===== src/rtl/rt_block_feeder_if.sv =====
// Quadlet receive stream feeding the real-time block writer.
// The master is the Ethernet/Firewire receive path and the slave is the feeder.
interface rt_block_feeder_if;
    logic        in_valid;
    logic        in_first;
    logic        in_last;
    logic [31:0] in_data;
    logic        in_abort;
    logic        in_ready;

    modport master (
        output in_valid,
        output in_first,
        output in_last,
        output in_data,
        output in_abort,
        input  in_ready
    );

    modport slave (
        input  in_valid,
        input  in_first,
        input  in_last,
        input  in_data,
        input  in_abort,
        output in_ready
    );
endinterface


===== src/rtl/rt_block_feeder.sv =====
// Buffers one real-time block-write packet (NumDac DAC quadlets plus one control quadlet).
// The packet is replayed to the writer only if it completes cleanly; the control quadlet is always written last.
module rt_block_feeder #(
    parameter int unsigned NumDac  = 4,
    parameter int unsigned Holdoff = 32
) (
    input  logic                     clk_i,
    input  logic                     rst_ni,
    rt_block_feeder_if.slave         in_if,
    input  logic                     clear_cnt_i,
    output logic                     rt_write_en_o,
    output logic [2:0]               rt_write_addr_o,
    output logic [31:0]              rt_write_data_o,
    output logic [15:0]              good_cnt_o,
    output logic [7:0]               err_len_cnt_o,
    output logic [7:0]               err_abort_cnt_o,
    output logic [7:0]               err_busy_cnt_o
);
    localparam int unsigned HoldW  = $clog2(Holdoff + 1);
    localparam logic [2:0]  LastQc = 3'(NumDac);
    localparam logic [2:0]  QcSat  = 3'(NumDac + 1);

    typedef enum logic [1:0] {StIdle, StRecv, StCommit, StHoldoff} state_e;

    state_e           state_q;
    logic [31:0]      dbuf_q [NumDac+1];
    logic [2:0]       qc_q;
    logic [2:0]       idx_q;
    logic [HoldW-1:0] hold_q;
    logic             ready_q;
    logic             wr_en_q;
    logic [2:0]       wr_addr_q;
    logic [31:0]      wr_data_q;
    logic [15:0]      good_q;
    logic [7:0]       err_len_q;
    logic [7:0]       err_abort_q;
    logic [7:0]       err_busy_q;

    logic             start;
    logic [31:0]      rd_data;
    logic [1:0]       len_ev;
    logic             abort_ev;
    logic             busy_ev;
    logic             good_ev;

    assign start = in_if.in_valid & in_if.in_first;

    always_comb begin
        rd_data = '0;
        for (int unsigned i = 0; i <= NumDac; i++) begin
            if (idx_q == 3'(i)) rd_data = dbuf_q[i];
        end
    end

    // Counter events; a restart that is itself a one-beat packet is two length errors.
    always_comb begin
        len_ev   = 2'd0;
        abort_ev = 1'b0;
        busy_ev  = 1'b0;
        good_ev  = 1'b0;
        unique case (state_q)
            StIdle: begin
                if (start) len_ev = {1'b0, in_if.in_last};
            end
            StRecv: begin
                if (in_if.in_abort) begin
                    abort_ev = 1'b1;
                end else if (start) begin
                    len_ev = in_if.in_last ? 2'd2 : 2'd1;
                end else if (in_if.in_valid && in_if.in_last && qc_q != LastQc) begin
                    len_ev = 2'd1;
                end
            end
            StCommit: begin
                busy_ev = start;
                good_ev = (idx_q == LastQc);
            end
            StHoldoff: begin
                busy_ev = start;
            end
            default: ;
        endcase
    end

    always_ff @(posedge clk_i or negedge rst_ni) begin
        if (!rst_ni) begin
            state_q   <= StIdle;
            qc_q      <= '0;
            idx_q     <= '0;
            hold_q    <= '0;
            ready_q   <= 1'b1;
            wr_en_q   <= 1'b0;
            wr_addr_q <= '0;
            wr_data_q <= '0;
            for (int unsigned i = 0; i <= NumDac; i++) dbuf_q[i] <= '0;
        end else begin
            unique case (state_q)
                StIdle: begin
                    if (start) begin
                        dbuf_q[0] <= in_if.in_data;
                        qc_q      <= 3'd1;
                        if (!in_if.in_last) state_q <= StRecv;
                    end
                end
                StRecv: begin
                    if (in_if.in_abort) begin
                        state_q <= StIdle;
                    end else if (start) begin
                        dbuf_q[0] <= in_if.in_data;
                        qc_q      <= 3'd1;
                        state_q   <= in_if.in_last ? StIdle : StRecv;
                    end else if (in_if.in_valid) begin
                        for (int unsigned i = 1; i <= NumDac; i++) begin
                            if (qc_q == 3'(i)) dbuf_q[i] <= in_if.in_data;
                        end
                        if (qc_q != QcSat) qc_q <= qc_q + 3'd1;
                        if (in_if.in_last) begin
                            if (qc_q == LastQc) begin
                                state_q <= StCommit;
                                ready_q <= 1'b0;
                                idx_q   <= '0;
                            end else begin
                                state_q <= StIdle;
                            end
                        end
                    end
                end
                StCommit: begin
                    wr_en_q   <= 1'b1;
                    wr_addr_q <= (idx_q == LastQc) ? 3'd4 : idx_q;
                    wr_data_q <= rd_data;
                    if (idx_q == LastQc) begin
                        state_q <= StHoldoff;
                        hold_q  <= '0;
                    end else begin
                        idx_q <= idx_q + 3'd1;
                    end
                end
                StHoldoff: begin
                    wr_en_q   <= 1'b0;
                    wr_addr_q <= '0;
                    wr_data_q <= '0;
                    if (hold_q == HoldW'(Holdoff - 1)) begin
                        state_q <= StIdle;
                        ready_q <= 1'b1;
                    end else begin
                        hold_q <= hold_q + 1'b1;
                    end
                end
                default: state_q <= StIdle;
            endcase
        end
    end

    function automatic logic [7:0] sat_add(input logic [7:0] a, input logic [1:0] inc);
        logic [8:0] s;
        s = {1'b0, a} + {7'b0, inc};
        return s[8] ? 8'hFF : s[7:0];
    endfunction

    // A clear wins over any increment on the same edge.
    always_ff @(posedge clk_i or negedge rst_ni) begin
        if (!rst_ni) begin
            good_q      <= '0;
            err_len_q   <= '0;
            err_abort_q <= '0;
            err_busy_q  <= '0;
        end else if (clear_cnt_i) begin
            good_q      <= '0;
            err_len_q   <= '0;
            err_abort_q <= '0;
            err_busy_q  <= '0;
        end else begin
            good_q      <= good_q + 16'(good_ev);
            err_len_q   <= sat_add(err_len_q, len_ev);
            err_abort_q <= sat_add(err_abort_q, {1'b0, abort_ev});
            err_busy_q  <= sat_add(err_busy_q, {1'b0, busy_ev});
        end
    end

    assign in_if.in_ready   = ready_q;
    assign rt_write_en_o    = wr_en_q;
    assign rt_write_addr_o  = wr_addr_q;
    assign rt_write_data_o  = wr_data_q;
    assign good_cnt_o       = good_q;
    assign err_len_cnt_o    = err_len_q;
    assign err_abort_cnt_o  = err_abort_q;
    assign err_busy_cnt_o   = err_busy_q;
endmodule

===== src/flat_wrapper.sv =====
// flat-port wrapper written by rule: the top's interface ports become plain ports
module rt_block_feeder_flat 
#(
    parameter int unsigned NumDac  = 4,
    parameter int unsigned Holdoff = 32
)
  (clk_i, rst_ni, clear_cnt_i, rt_write_en_o, rt_write_addr_o, rt_write_data_o, good_cnt_o, err_len_cnt_o, err_abort_cnt_o, err_busy_cnt_o, in_if_in_valid, in_if_in_first, in_if_in_last, in_if_in_data, in_if_in_abort, in_if_in_ready);
  rt_block_feeder_if in_if_i ();
  input  logic clk_i;
  input  logic rst_ni;
  input  logic clear_cnt_i;
  output logic rt_write_en_o;
  output logic [2:0] rt_write_addr_o;
  output logic [31:0] rt_write_data_o;
  output logic [15:0] good_cnt_o;
  output logic [7:0] err_len_cnt_o;
  output logic [7:0] err_abort_cnt_o;
  output logic [7:0] err_busy_cnt_o;
  input wire logic [$bits(in_if_i.in_valid)-1:0] in_if_in_valid;
  input wire logic [$bits(in_if_i.in_first)-1:0] in_if_in_first;
  input wire logic [$bits(in_if_i.in_last)-1:0] in_if_in_last;
  input wire logic [$bits(in_if_i.in_data)-1:0] in_if_in_data;
  input wire logic [$bits(in_if_i.in_abort)-1:0] in_if_in_abort;
  output wire logic [$bits(in_if_i.in_ready)-1:0] in_if_in_ready;
  assign in_if_i.in_valid = in_if_in_valid;
  assign in_if_i.in_first = in_if_in_first;
  assign in_if_i.in_last = in_if_in_last;
  assign in_if_i.in_data = in_if_in_data;
  assign in_if_i.in_abort = in_if_in_abort;
  assign in_if_in_ready = in_if_i.in_ready;
  rt_block_feeder #(.NumDac(NumDac), .Holdoff(Holdoff)) u_core (.clk_i(clk_i), .rst_ni(rst_ni), .in_if(in_if_i), .clear_cnt_i(clear_cnt_i), .rt_write_en_o(rt_write_en_o), .rt_write_addr_o(rt_write_addr_o), .rt_write_data_o(rt_write_data_o), .good_cnt_o(good_cnt_o), .err_len_cnt_o(err_len_cnt_o), .err_abort_cnt_o(err_abort_cnt_o), .err_busy_cnt_o(err_busy_cnt_o));
endmodule

===== config.mk =====
export PLATFORM = ihp-sg13g2
export DESIGN_NAME = rt_block_feeder_flat
export DESIGN_NICKNAME = d
export VERILOG_FILES = /design/src/rtl/rt_block_feeder_if.sv /design/src/rtl/rt_block_feeder.sv /design/src/flat_wrapper.sv
export SDC_FILE = /design/constraint.sdc
export NUM_CORES = 1
export LEC_CHECK = 0
export ABC_AREA = 1
export CORE_UTILIZATION = 28
export CTS_BUF_LIST = sg13g2_buf_2
export DETAILED_ROUTE_END_ITERATION = 10
export DONT_BUFFER_PORTS = 1
export GPL_ROUTABILITY_DRIVEN = 0
export GPL_TIMING_DRIVEN = 0
export PLACE_DENSITY = 0.54
export SYNTH_ARGS = -nofsm -noshare
export SYNTH_HDL_FRONTEND = slang
export SYNTH_SLANG_ARGS = --single-unit

===== constraint.sdc =====
create_clock -name clk_i -period 2 [get_ports clk_i]
set_input_delay 0.3 -clock clk_i [delete_from_list [all_inputs] [get_ports clk_i]]
set_output_delay 0.3 -clock clk_i [all_outputs]
set_load 0.1 [all_outputs]

==> results of run 1 <==
[cell type report]
type                    instances  area (sq um)  area share, %
flip-flops and latches        251         12300          56.42
multi-input cells             736          6443          29.55
plain buffers                  68         573.4          2.629
clock inverters                28         154.2         0.7073
repair buffers                110          1158          5.309
inverters                     105         586.1          2.688
clock buffers                  65         589.7          2.704
[cells in the mapped netlist]
cell type / instances / area, sq um
buf_8: 3 / 70.76
nor4_1: 2 / 21.77
nor2b_2: 1 / 12.70
nand2b_1: 1 / 9.072
a21o_1: 2 / 25.40
nor2_1: 79 / 573.4
nor2b_1: 5 / 45.36
inv_1: 103 / 560.6
buf_4: 3 / 43.55
dfrbpq_1: 251 / 12300
xor2_1: 1 / 14.52
nor3_2: 4 / 65.32
a221oi_1: 7 / 101.6
nor3_1: 18 / 163.3
and2_1: 3 / 27.22
xnor2_1: 17 / 246.8
nand2_1: 259 / 1880
a22oi_1: 48 / 520.7
nand2_2: 3 / 32.66
inv_4: 1 / 10.89
a21oi_1: 77 / 698.5
nand3b_1: 2 / 25.40
nand2b_2: 1 / 14.52
nor2_2: 2 / 21.77
nand4_1: 16 / 174.2
inv_2: 1 / 7.258
buf_1: 62 / 450.0
nand3_1: 4 / 36.29
and3_1: 6 / 76.20
o21ai_1: 178 / 1615
[logic make-up after synthesis]
| family | after synthesis |
|---|---|
| DFF | 251 |
| buffers and inverters | 173 |
| AOI/OAI and AO/OA | 312 |
| xor gates and xnor gates | 18 |
| and+or+nand+nor | 406 |
[stage by stage]
stage	area (sq um)	instances	power, uW	hold WS, ns
after CTS	21220	1328	10130	0.001072
after global routing	21810	1363	10520	0.004912
after global placement	19840	1160	8240	0.2671
final	21810	1363	10180	-0.05187
after floorplan	19840	1160	8053	0.2577
after detailed placement	20290	1221	8293	0.2722
[worst paths after layout]
path	end	slack (ns)
max reg2reg	u_core.good_cnt_o[15]	0.15
min reg2reg	u_core.hold_q[5]	0.29
max	u_core.good_cnt_o[15]	0.15
min in group clk_i	u_core.in_if.in_ready	0.05
max in group asynchronous	u_core.err_len_cnt_o[5]	1.66
min	u_core.err_len_cnt_o[6]	-0.05
[repair_timing]
item / CTS / global route
resized for setup: 3 / 19
pin swaps: 3 / 7
setup buffers: 5 / 9
hold buffers: 9 / 25
hold endpoints to repair: 18 / 106
endpoints found under the setup margin: 17 / 56
[sequential cells by signal, summed over array words and instances, names as in the netlist]
register,cells
u_core.dbuf_q,160
u_core.err_abort_cnt_o,8
u_core.err_busy_cnt_o,8
u_core.err_len_cnt_o,8
u_core.good_cnt_o,16
u_core.hold_q,6
u_core.idx_q,3
u_core.in_if.in_ready,1
u_core.qc_q,3
u_core.rt_write_addr_o,3
u_core.rt_write_data_o,32
u_core.rt_write_en_o,1
u_core.state_q,2
[critical path: cells and delay by family, from the launching register on]
kind          cells  cell delay [ns]
buf+inv           5             0.39
flops             1             0.19
simple gates     10             1.12
[power breakdown]
group	internal [uW]	total, uW	switching, uW
Clock	678	1940	1260
Sequential	7310	7520	207
Combinational	267	719	452
[routing by layer]
layer / up-vias / track usage [%] / wire length (microns)
Metal3: 120 / 11.18 / 22000
Metal5: - / 0 / 0
Metal4: 0 / 0.07031 / 1220
Metal2: 4359 / 16.38 / 24760
Metal1: 4422 / - / -
==> reports/results.txt, run 1 <==
Status - finished with violations
Failing checks - negative hold slack
Cells after Synth - 1160
Hold Path Class - in2async
Crit path kind - reg2reg
Starting density of the core - 28.20%
Vias - 8901
Largest fanout on the critical path - 5
Final min period - 1.846 ns
Sequential share of the synthesized area - 61.98%
Core area - 70360 sq um
Tot GR Track Use - 6.789%
Largest net degree at the start of global routing - 252
LEAKAGE - 3.104 uW
TNS Setup - 0 ns
Worst r2r src - u_core.idx_q[2]
Post-Syn Area - 19840 sq um
Fin crit share - 92.29%
Most frequent CP cell - nor3_2
Longest Clk Path Bufs - 3
RSZ-0062 raised after global routing - yes
Max-slew violation count - 0
Fin. Hold Viols - 52
Max Fclk - 541.7 MHz
Critical path startpoint - u_core.idx_q[2]
Power Dens Cells - 466.8 nW/um^2
Synth Warn # - 1
Min Hold Slack - -0.05187 ns
Final worst setup slack - 0.1541 ns
Fin util - 30.99%
Largest family of logic cells by synthesized area - simple AND/OR/NAND/NOR gates
Mean Syn Cell Area - 17.11 sq um
Pre-Repair DR Iteration Count - 5
Most common cell after layout, fill and taps aside - nand2_1
Mux share of post-synthesis cell area - 0%
CP max-delay cell - dfrbpq_1
Vias in the first global route - 9007
Synthesized Nets - 1199
CP Cell Sequence - buf_8 -> inv_8 -> nor3_2 -> buf_8 -> buf_16 -> nand4_1 -> nor3_2 -> nand4_1 -> nor3_2 -> nand4_1 -> buf_2 -> nor3_2 -> nand2_2 -> nand2b_2 -> nor2b_2
Critical Path AT - 2.19 ns
Tap cells - 0
IO buf count - 0
#FFs+latches synth - 251
Num CTS Buffers - 65
Clock transition at path regs - 0.06 ns
CTS tree - built
Global-route wire length before repair - 69920 microns
ANT nets after route - 0
Share of layout cells above drive strength 1 - 7.557%
Area grow syn2layout - 9.894%
Detailed-route wire length - 47980 microns
Simple-gate area share of the yosys netlist - 16.02%
Die Width - 301.2 microns
Die area - 90720 sq um
Max-fanout violation count - 0
Crit path largest cell delay - 0.19 ns
Number of DRC markers in iteration 0 - 487
Xor and xnor area share after synthesis - 1.317%
H-tree Lvls - 3
Worst reg-to-reg path cell count - 15
Initial antenna violation count - 0
Critical Path Sink Type - register
I/O pins - 116
Commonest cells after routing, fill and taps aside - 255 x nand2_1, 248 x dfrbpq_1, 178 x o21ai_1
Fillcell total - 4702
Compound-gate portion of the synthesized area - 14.92%
WL per Instance - 35.20 microns
Die height - 301.2 microns
Number of max-cap violations - 0
Setup WS pre-CTS - -0.2941 ns
Avg Vias per Cell - 6.530
Critical path startpoint category - register
Final net count - 1376
Total grt overflow - 0
Clock sinks - 251
Critical Path RT - 2.35 ns
Post-synthesis cell type count - 30
Root Buffer - buf_2
Later-pin clock latency in the skew report - 0.48 ns
HPWL after detailed placement - 33770 microns
Worst slew margin - 79.46%
Row cnt - 70
Worst slew pin tran - 0.5151 ns
Antenna fix cells - 0
Residual DRC - 0
Max IR drop VDD - 7342 uV
Clock Skew - 0.02088 ns
Final count of negative-setup-slack endpoints - 0
Note: power is estimated with default switching activity, not from simulation.
==> inputs of run 2 (changes only) <==
--- a/config.mk
+++ b/config.mk
@@ -5,7 +5,6 @@
 export SDC_FILE = /design/constraint.sdc
 export NUM_CORES = 1
 export LEC_CHECK = 0
-export ABC_AREA = 1
 export CORE_UTILIZATION = 28
 export CTS_BUF_LIST = sg13g2_buf_2
 export DETAILED_ROUTE_END_ITERATION = 10
@@ -13,6 +12,7 @@
 export GPL_ROUTABILITY_DRIVEN = 0
 export GPL_TIMING_DRIVEN = 0
 export PLACE_DENSITY = 0.54
+export SKIP_LAST_GASP = 1
 export SYNTH_ARGS = -nofsm -noshare
 export SYNTH_HDL_FRONTEND = slang
 export SYNTH_SLANG_ARGS = --single-unit
==> run 2 against run 1 <==
- the flow finishes with violations (max-fanout violations)
- sequential cell count is the same
- sequential share of layout area down 2.2 points
- power up 47%
==> reports/results.txt, run 2 <==
TNS Setup - 0 ns (unchanged)
Largest family of logic cells by synthesized area - multiplexers
Synthesized Nets - 962 (-20%)
CP Cell Sequence - nand2b_2 -> nor2_2 -> nand3_1 -> nor3_2 -> buf_8 -> buf_1 -> mux2_1
Clock transition at path regs - 0.06 ns (about the same)
I/O pins - 116 (unchanged)
Final count of negative-setup-slack endpoints - 0 (unchanged)
Sequential share of the synthesized area - 59.04% (-2.9 points)
Commonest cells after routing, fill and taps aside - 251 x dfrbpq_1, 174 x mux2_1, 103 x buf_2
Non-filler cells, final - 1124 (-18%)
Largest net degree at the start of global routing - 252 (unchanged)
Power Dens Cells - 661.0 nW/um^2 (+42%)
Area grow syn2layout - 8.955%
Number of DRC markers in iteration 0 - 346 (-29%)
Most common cell after layout, fill and taps aside - dfrbpq_1
Share of layout cells above drive strength 1 - 11.30% (+3.7 points)
Critical Path RT - 2.35 ns (about the same)
Fin. Hold Viols - 0 (-100%)
Critical Path AT - 2.17 ns (-0.02 ns)
Synth top area cells - dfrbpq_1 59%, mux2_1 15%, mux4_1 4.0%, o21ai_1 3.0%, nand2_1 2.3%
Row cnt - 71 (+1.4%)
Clock Skew - 0.03093 ns (+0.01005 ns)
Synth Warn # - 1 (unchanged)
Fin crit share - 91.47% (-0.83 points)
Cells after Synth - 923 (-20%)
Fillcell total - 4679 (-0.49%)
Synth Flop Type - dfrbpq_1
Residual DRC - 0 (unchanged)
Count leader, synth - dfrbpq_1
Final net count - 1127 (-18%)
Die height - 307.7 microns (+2.2%)
Critical Path Sink Type - register
Worst slew margin - 78.98% (-0.47 points)
Post-DP Area - 21190 sq um (+4.5%)
Number of max-cap violations - 0 (unchanged)
Tap cells - 0 (unchanged)
Longest Clk Path Bufs - 3 (unchanged)
Num CTS Buffers - 78 (+20%)
Setup Buffers After CTS - 0 (-5)
Later-pin clock latency in the skew report - 0.48 ns (about the same)
Final min period - 1.829 ns (-0.01652 ns)
Max IR drop VDD - 6668 uV (-9.2%)
H-tree Lvls - 4 (+1)
WL per Instance - 39.72 microns (+13%)
Max reg flops - 160 (unchanged)
Failing checks - max-fanout violations
Vias - 7500 (-16%)
Avg Vias per Cell - 6.673 (+2.2%)
DR WL Metal3 - 21170 microns (-3.8%)
Die Width - 307.7 microns (+2.2%)
Starting density of the core - 28.52% (+0.32 points)
Share of the synthesized area in the top cell type - 59.04% (-2.9 points)
LEAKAGE - 3.258 uW (+5.0%)
IO buf count - 0 (unchanged)
Placed cells - 973 (-20%)
Post-Syn Area - 20830 sq um (+5.0%)
CP max-delay cell - nor3_2
Post-synthesis cell type count - 34 (+13%)
Synth top cells by count - 251 x dfrbpq_1, 174 x mux2_1, 70 x o21ai_1
Clock sinks - 251 (unchanged)
HPWL after detailed placement - 31370 microns (-7.1%)
Die area - 94710 sq um (+4.4%)
Reg-to-reg setup timing slack - 0.17 ns (+0.02 ns)
Post-route Metal2 wirelength - 22920 microns (-7.4%)
ANT nets after route - 0 (unchanged)
Core area - 73040 sq um (+3.8%)
Root Buffer - buf_2
Max-slew violation count - 0 (unchanged)
Max Fclk - 546.6 MHz (+0.90%)
Design Area, Final - 22690 sq um (+4.1%)
Largest fanout on the critical path - 8 (+3)
RSZ-0062 raised after global routing - no
Biggest register - u_core.dbuf_q
Xor and xnor area share after synthesis - 2.021% (+0.70 points)
Hold Path Class - in2async
Worst slew pin tran - 0.5270 ns (+0.01184 ns)
Initial antenna violation count - 1 (+1)
Status - finished with violations
CTS tree - built
Antenna fix cells - 0 (unchanged)
Detailed-route wire length - 44640 microns (-7.0%)
Crit path kind - reg2reg
Worst reg-to-reg path cell count - 7 (-8)
Yosys top cell by area - dfrbpq_1
Buf+Inv Stages, Crit Path - 2 (-3)
Pre-Repair DR Iteration Count - 4 (-1)
Total grt overflow - 0 (unchanged)
Crit path largest cell delay - 0.37 ns (+0.18 ns)
Mean Syn Cell Area - 22.57 sq um (+32%)
Critical path startpoint category - register
Tot GR Track Use - 6.121% (-0.67 points)
Global-route wire length before repair - 65580 microns (-6.2%)
#FFs+latches synth - 251 (unchanged)
Max-fanout violation count - 1 (+1)
Min Hold Slack - 0.01325 ns (+0.06512 ns)
Simple-gate area share of the yosys netlist - 9.069% (-7.0 points)
Compound-gate portion of the synthesized area - 7.015% (-7.9 points)
Vias in the first global route - 8206 (-8.9%)
CP delay by family, top - simple AND/OR/NAND/NOR gates
WL Metal4 - 526 microns (-57%)
Mux share of post-synthesis cell area - 19.18% (+19 points)
Crit path depth - 7 (-8)
==> run 2: cell types whose count changed in the layout (fill, tap and decap cells not counted), sizes merged, moves of 22 or more <==
cell   delta
a21oi    -51
inv      -72
mux2    +174
mux4     +22
nand2   -195
nor2     -43
o21ai   -108
==> run 2: final timing paths <==
check	to	from
setup / recovery	u_core.dbuf_q[85]	u_core.state_q[1]
hold / removal	u_core.good_cnt_o[9]	rst_ni
setup reg to reg	u_core.dbuf_q[85]	u_core.state_q[1]
hold reg to reg	u_core.hold_q[5]	u_core.hold_q[5]
max in group asynchronous	u_core.dbuf_q[109]	rst_ni
min in group clk_i	u_core.in_if.in_ready	in_if_in_last
==> run 2: power breakdown <==
group / switching, uW / internal, uW
Combinational: 918 / 1170
Sequential: 1800 / 8920
Clock: 1340 / 849
==> run 2: cells by family after synthesis <==
family / after synthesis
XOR/XNOR: 29
AO/OA/AOI/OAI: 147
AND/OR/NAND/NOR: 209
flip-flops: 251
buffers and inverters: 91
multiplexers: 196
==> run 2: per-stage QoR <==
step	total power [uW]	util [%]	setup slack [ns]
after global placement	12820	28.52	0.3481
after detailed placement	12910	29.01	0.04138
after CTS	15090	31.05	0.1255
after global routing	15660	31.07	0.02851
final	15000	31.07	0.1706
after floorplan	12190	-	0.5489
==> run 2: final cells by class <==
class / count / area, sq um / share of cell area (%)
sequential: 251 / 12300 / 54.18
buffer: 65 / 624.2 / 2.750
multi-input combinational: 581 / 7767 / 34.23
clock buffer: 81 / 734.8 / 3.238
clock inverter: 35 / 196.0 / 0.8634
inverter: 26 / 141.5 / 0.6236
timing repair buffer: 85 / 934.4 / 4.117
==> run 2: routing by layer <==
layer | share of wire [%] | GRT usage (%) | vias up
Metal1 | - | - | 3860
Metal3 | 47 | 10.52 | 46
Metal4 | 1.2 | 0.02244 | 2
Metal2 | 51 | 14.25 | 3592
Metal5 | 0.045 | 0 | -
==> run 2: what timing repair did <==
action / in CTS / in global routing
hold buffers: 34 / 1
hold endpoints to repair: 162 / 2
gates resized for setup: 0 / 0
==> inputs of run 3 (changes only) <==
--- a/config.mk
+++ b/config.mk
@@ -5,13 +5,13 @@
 export SDC_FILE = /design/constraint.sdc
 export NUM_CORES = 1
 export LEC_CHECK = 0
-export CORE_UTILIZATION = 28
+export CORE_UTILIZATION = 52
 export CTS_BUF_LIST = sg13g2_buf_2
 export DETAILED_ROUTE_END_ITERATION = 10
 export DONT_BUFFER_PORTS = 1
 export GPL_ROUTABILITY_DRIVEN = 0
 export GPL_TIMING_DRIVEN = 0
-export PLACE_DENSITY = 0.54
+export PLACE_DENSITY = 0.82
 export SKIP_LAST_GASP = 1
 export SYNTH_ARGS = -nofsm -noshare
 export SYNTH_HDL_FRONTEND = slang
==> constraint.sdc (replaced) <==
create_clock -name clk_i -period 2 [get_ports clk_i]
set_input_delay 0.1 -clock clk_i [delete_from_list [all_inputs] [get_ports clk_i]]
set_output_delay 0.1 -clock clk_i [all_outputs]
set_load 0.1 [all_outputs]
==> run 3 against run 2 <==
- the run ends with negative hold slack unresolved
- die area fell by 42%
- fmax rose by 0.17%
- sequential cell count did not move
- count of clock-buffer cells in the layout fell by 16
- clock power fell by 14%
- sequential share of layout area fell by 0.061 points
- sequential power barely moved
- global-route usage rose by 3.2 points
- register-to-register slack barely moved
==> reports/results.txt, run 3 (synthesis results as in run 2) <==
IO buf count - 0 (unchanged)
Vias in the first global route - 8035 (-2.1%)
Num CTS Buffers - 64 (-18%)
Setup WS pre-CTS - 0.2148 ns (+0.1735 ns)
Final worst setup slack - 0.1737 ns (+0.003074 ns)
Residual DRC - 0 (unchanged)
Layer with the highest usage - Metal2
Detailed-route wire length - 40250 microns (-9.8%)
Pre-Repair DR Iteration Count - 4 (unchanged)
Number of max-cap violations - 0 (unchanged)
Die Width - 235.1 microns (-24%)
Critical path startpoint category - register
Metal2 Use GR - 22.84% (+8.6 points)
Design Area, Final - 22720 sq um (+0.11%)
LEAKAGE - 1.172 uW (-64%)
Fillcell total - 1913 (-59%)
Final net count - 1133 (+0.53%)
Die area - 55290 sq um (-42%)
Clock Skew - 0.03142 ns (+0.0004966 ns)
Min Hold Slack - -0.1835 ns (-0.1967 ns)
Final min period - 1.826 ns (-0.003074 ns)
Failing checks - negative hold slack
Vias - 7796 (+3.9%)
Worst slew margin - 78.19% (-0.79 points)
Avg Vias per Cell - 6.955 (+4.2%)
Die height - 235.1 microns (-24%)
Worst slew pin tran - 0.5468 ns (+0.01984 ns)
Share of layout cells above drive strength 1 - 9.902% (-1.4 points)
Max reg flops - 160 (unchanged)
Placed cells - 973 (unchanged)
Row cnt - 52 (-27%)
Longest Clk Path Bufs - 3 (unchanged)
Max-fanout violation count - 0 (-1)
Max Fclk - 547.6 MHz (+0.17%)
Clock transition at path regs - 0.06 ns (about the same)
Hold Path Class - in2async
Critical Path RT - 2.31 ns (-0.04 ns)
Starting density of the core - 53.07% (+25 points)
Area of the multi-input gates - 7767 sq um (unchanged)
Non-filler cells, final - 1121 (-0.27%)
Area grow syn2layout - 9.077%
Later-pin clock latency in the skew report - 0.46 ns (-0.02 ns)
Status - finished with violations
Buf+Inv Stages, Crit Path - 4 (+2)
Total grt overflow - 0 (unchanged)
Critical Path Sink Type - register
Initial antenna violation count - 0 (-1)
Clock sinks - 251 (unchanged)
CP Cell Sequence - buf_8 -> buf_1 -> nand2b_1 -> nor2_2 -> buf_1 -> buf_1 -> a22oi_1 -> o21ai_1
Max IR drop VDD - 7782 uV (+17%)
Root Buffer - buf_2
CP delay by family, top - buffers and inverters
Biggest register - u_core.dbuf_q
Most frequent CP cell - buf_1
Number of DRC markers in iteration 0 - 474 (+37%)
CTS tree - built
CP max-delay cell - buf_1
Crit path kind - reg2reg
Fin crit share - 91.31% (-0.15 points)
Tot GR Track Use - 9.368% (+3.2 points)
Largest fanout on the critical path - 8 (unchanged)
Metal3 Track Usage GR - 15.25% (+4.7 points)
Tap cells - 0 (unchanged)
Global-route wire length before repair - 60290 microns (-8.1%)
Critical Path AT - 2.14 ns (-0.03 ns)
H-tree Lvls - 3 (-1)
Sequential cell area - 12300 sq um (unchanged)
ANT nets after route - 0 (unchanged)
Power Dens Cells - 649.2 nW/um^2 (-1.8%)
Routing usage on Metal4 - 0.1102% (+0.088 points)
Max-slew violation count - 0 (unchanged)
HPWL after detailed placement - 27720 microns (-12%)
Largest net degree at the start of global routing - 172 (-32%)
Crit path largest cell delay - 0.25 ns (-0.12 ns)
WL per Instance - 35.91 microns (-9.6%)
Commonest cells after routing, fill and taps aside - 251 x dfrbpq_1, 174 x mux2_1, 98 x buf_1
TNS Setup - 0 ns (unchanged)
Most common cell after layout, fill and taps aside - dfrbpq_1
Post-DP Area - 21190 sq um (unchanged)
RSZ-0062 raised after global routing - no
I/O pins - 116 (unchanged)
Core area - 39250 sq um (-46%)
Fin. Hold Viols - 166 (+166)
Final count of negative-setup-slack endpoints - 0 (unchanged)
Antenna fix cells - 0 (unchanged)
run 3: changes by cell type in the layout (fill, tap and decap cells not counted):
cell           change
buf_2             -16
buf_1             +13
dlygate4sd3_1      +7
inv_1              -7
run 3: worst paths after layout:
check | start | end | slack, ns | cells after the start
setup / recovery | u_core.idx_q[2] | u_core.rt_write_data_o[5] | 0.17 | 8
hold / removal | rst_ni | u_core.dbuf_q[145] | -0.18 | 0
setup reg to reg | u_core.idx_q[2] | u_core.rt_write_data_o[5] | 0.17 | 8
hold reg to reg | u_core.hold_q[5] | u_core.hold_q[5] | 0.30 | 1
max in group asynchronous | rst_ni | u_core.dbuf_q[26] | 0.92 | 4
min in group clk_i | in_if_in_last | u_core.err_len_cnt_o[0] | 0.04 | 5
run 3: power breakdown:
group / internal [uW] / switching, uW / total (uW)
clock: 680 / 1210 / 1890
sequential: 8910 / 1820 / 10700
combinational: 1180 / 944 / 2130
run 3: area by class of cell:
class | count | share of cell area, %
clock inverter | 28 | 0.6948
multi-input combinational | 581 | 34.19
timing repair buffer | 105 | 5.031
buffer | 65 | 2.747
clock buffer | 65 | 2.595
sequential | 251 | 54.12
inverter | 26 | 0.6229
run 3: per-stage QoR:
step / utilization (%) / power, uW
2_1_floorplan: - / 12190
5_1_grt: 57.89 / 15260
6_report: 57.89 / 14750
3_3_place_gp: 53.07 / 12690
3_5_place_dp: 53.99 / 12870
4_1_cts: 57.60 / 14730
run 3: layer usage:
layer	wire (microns)	vias up	part of all wire, %
Metal3	18340	186	46
Metal4	1283	2	3.2
Metal5	27	-	0.067
Metal1	-	3870	-
Metal2	20610	3738	51
run 3: what timing repair did:
action / 4_1_cts / 5_1_grt
gates resized for setup: 0 / 0
hold buffers: 41 / 1
endpoints found under the hold margin: 190 / 2
setup buffers: 0 / 0
setup endpoints to repair: 0 / 0
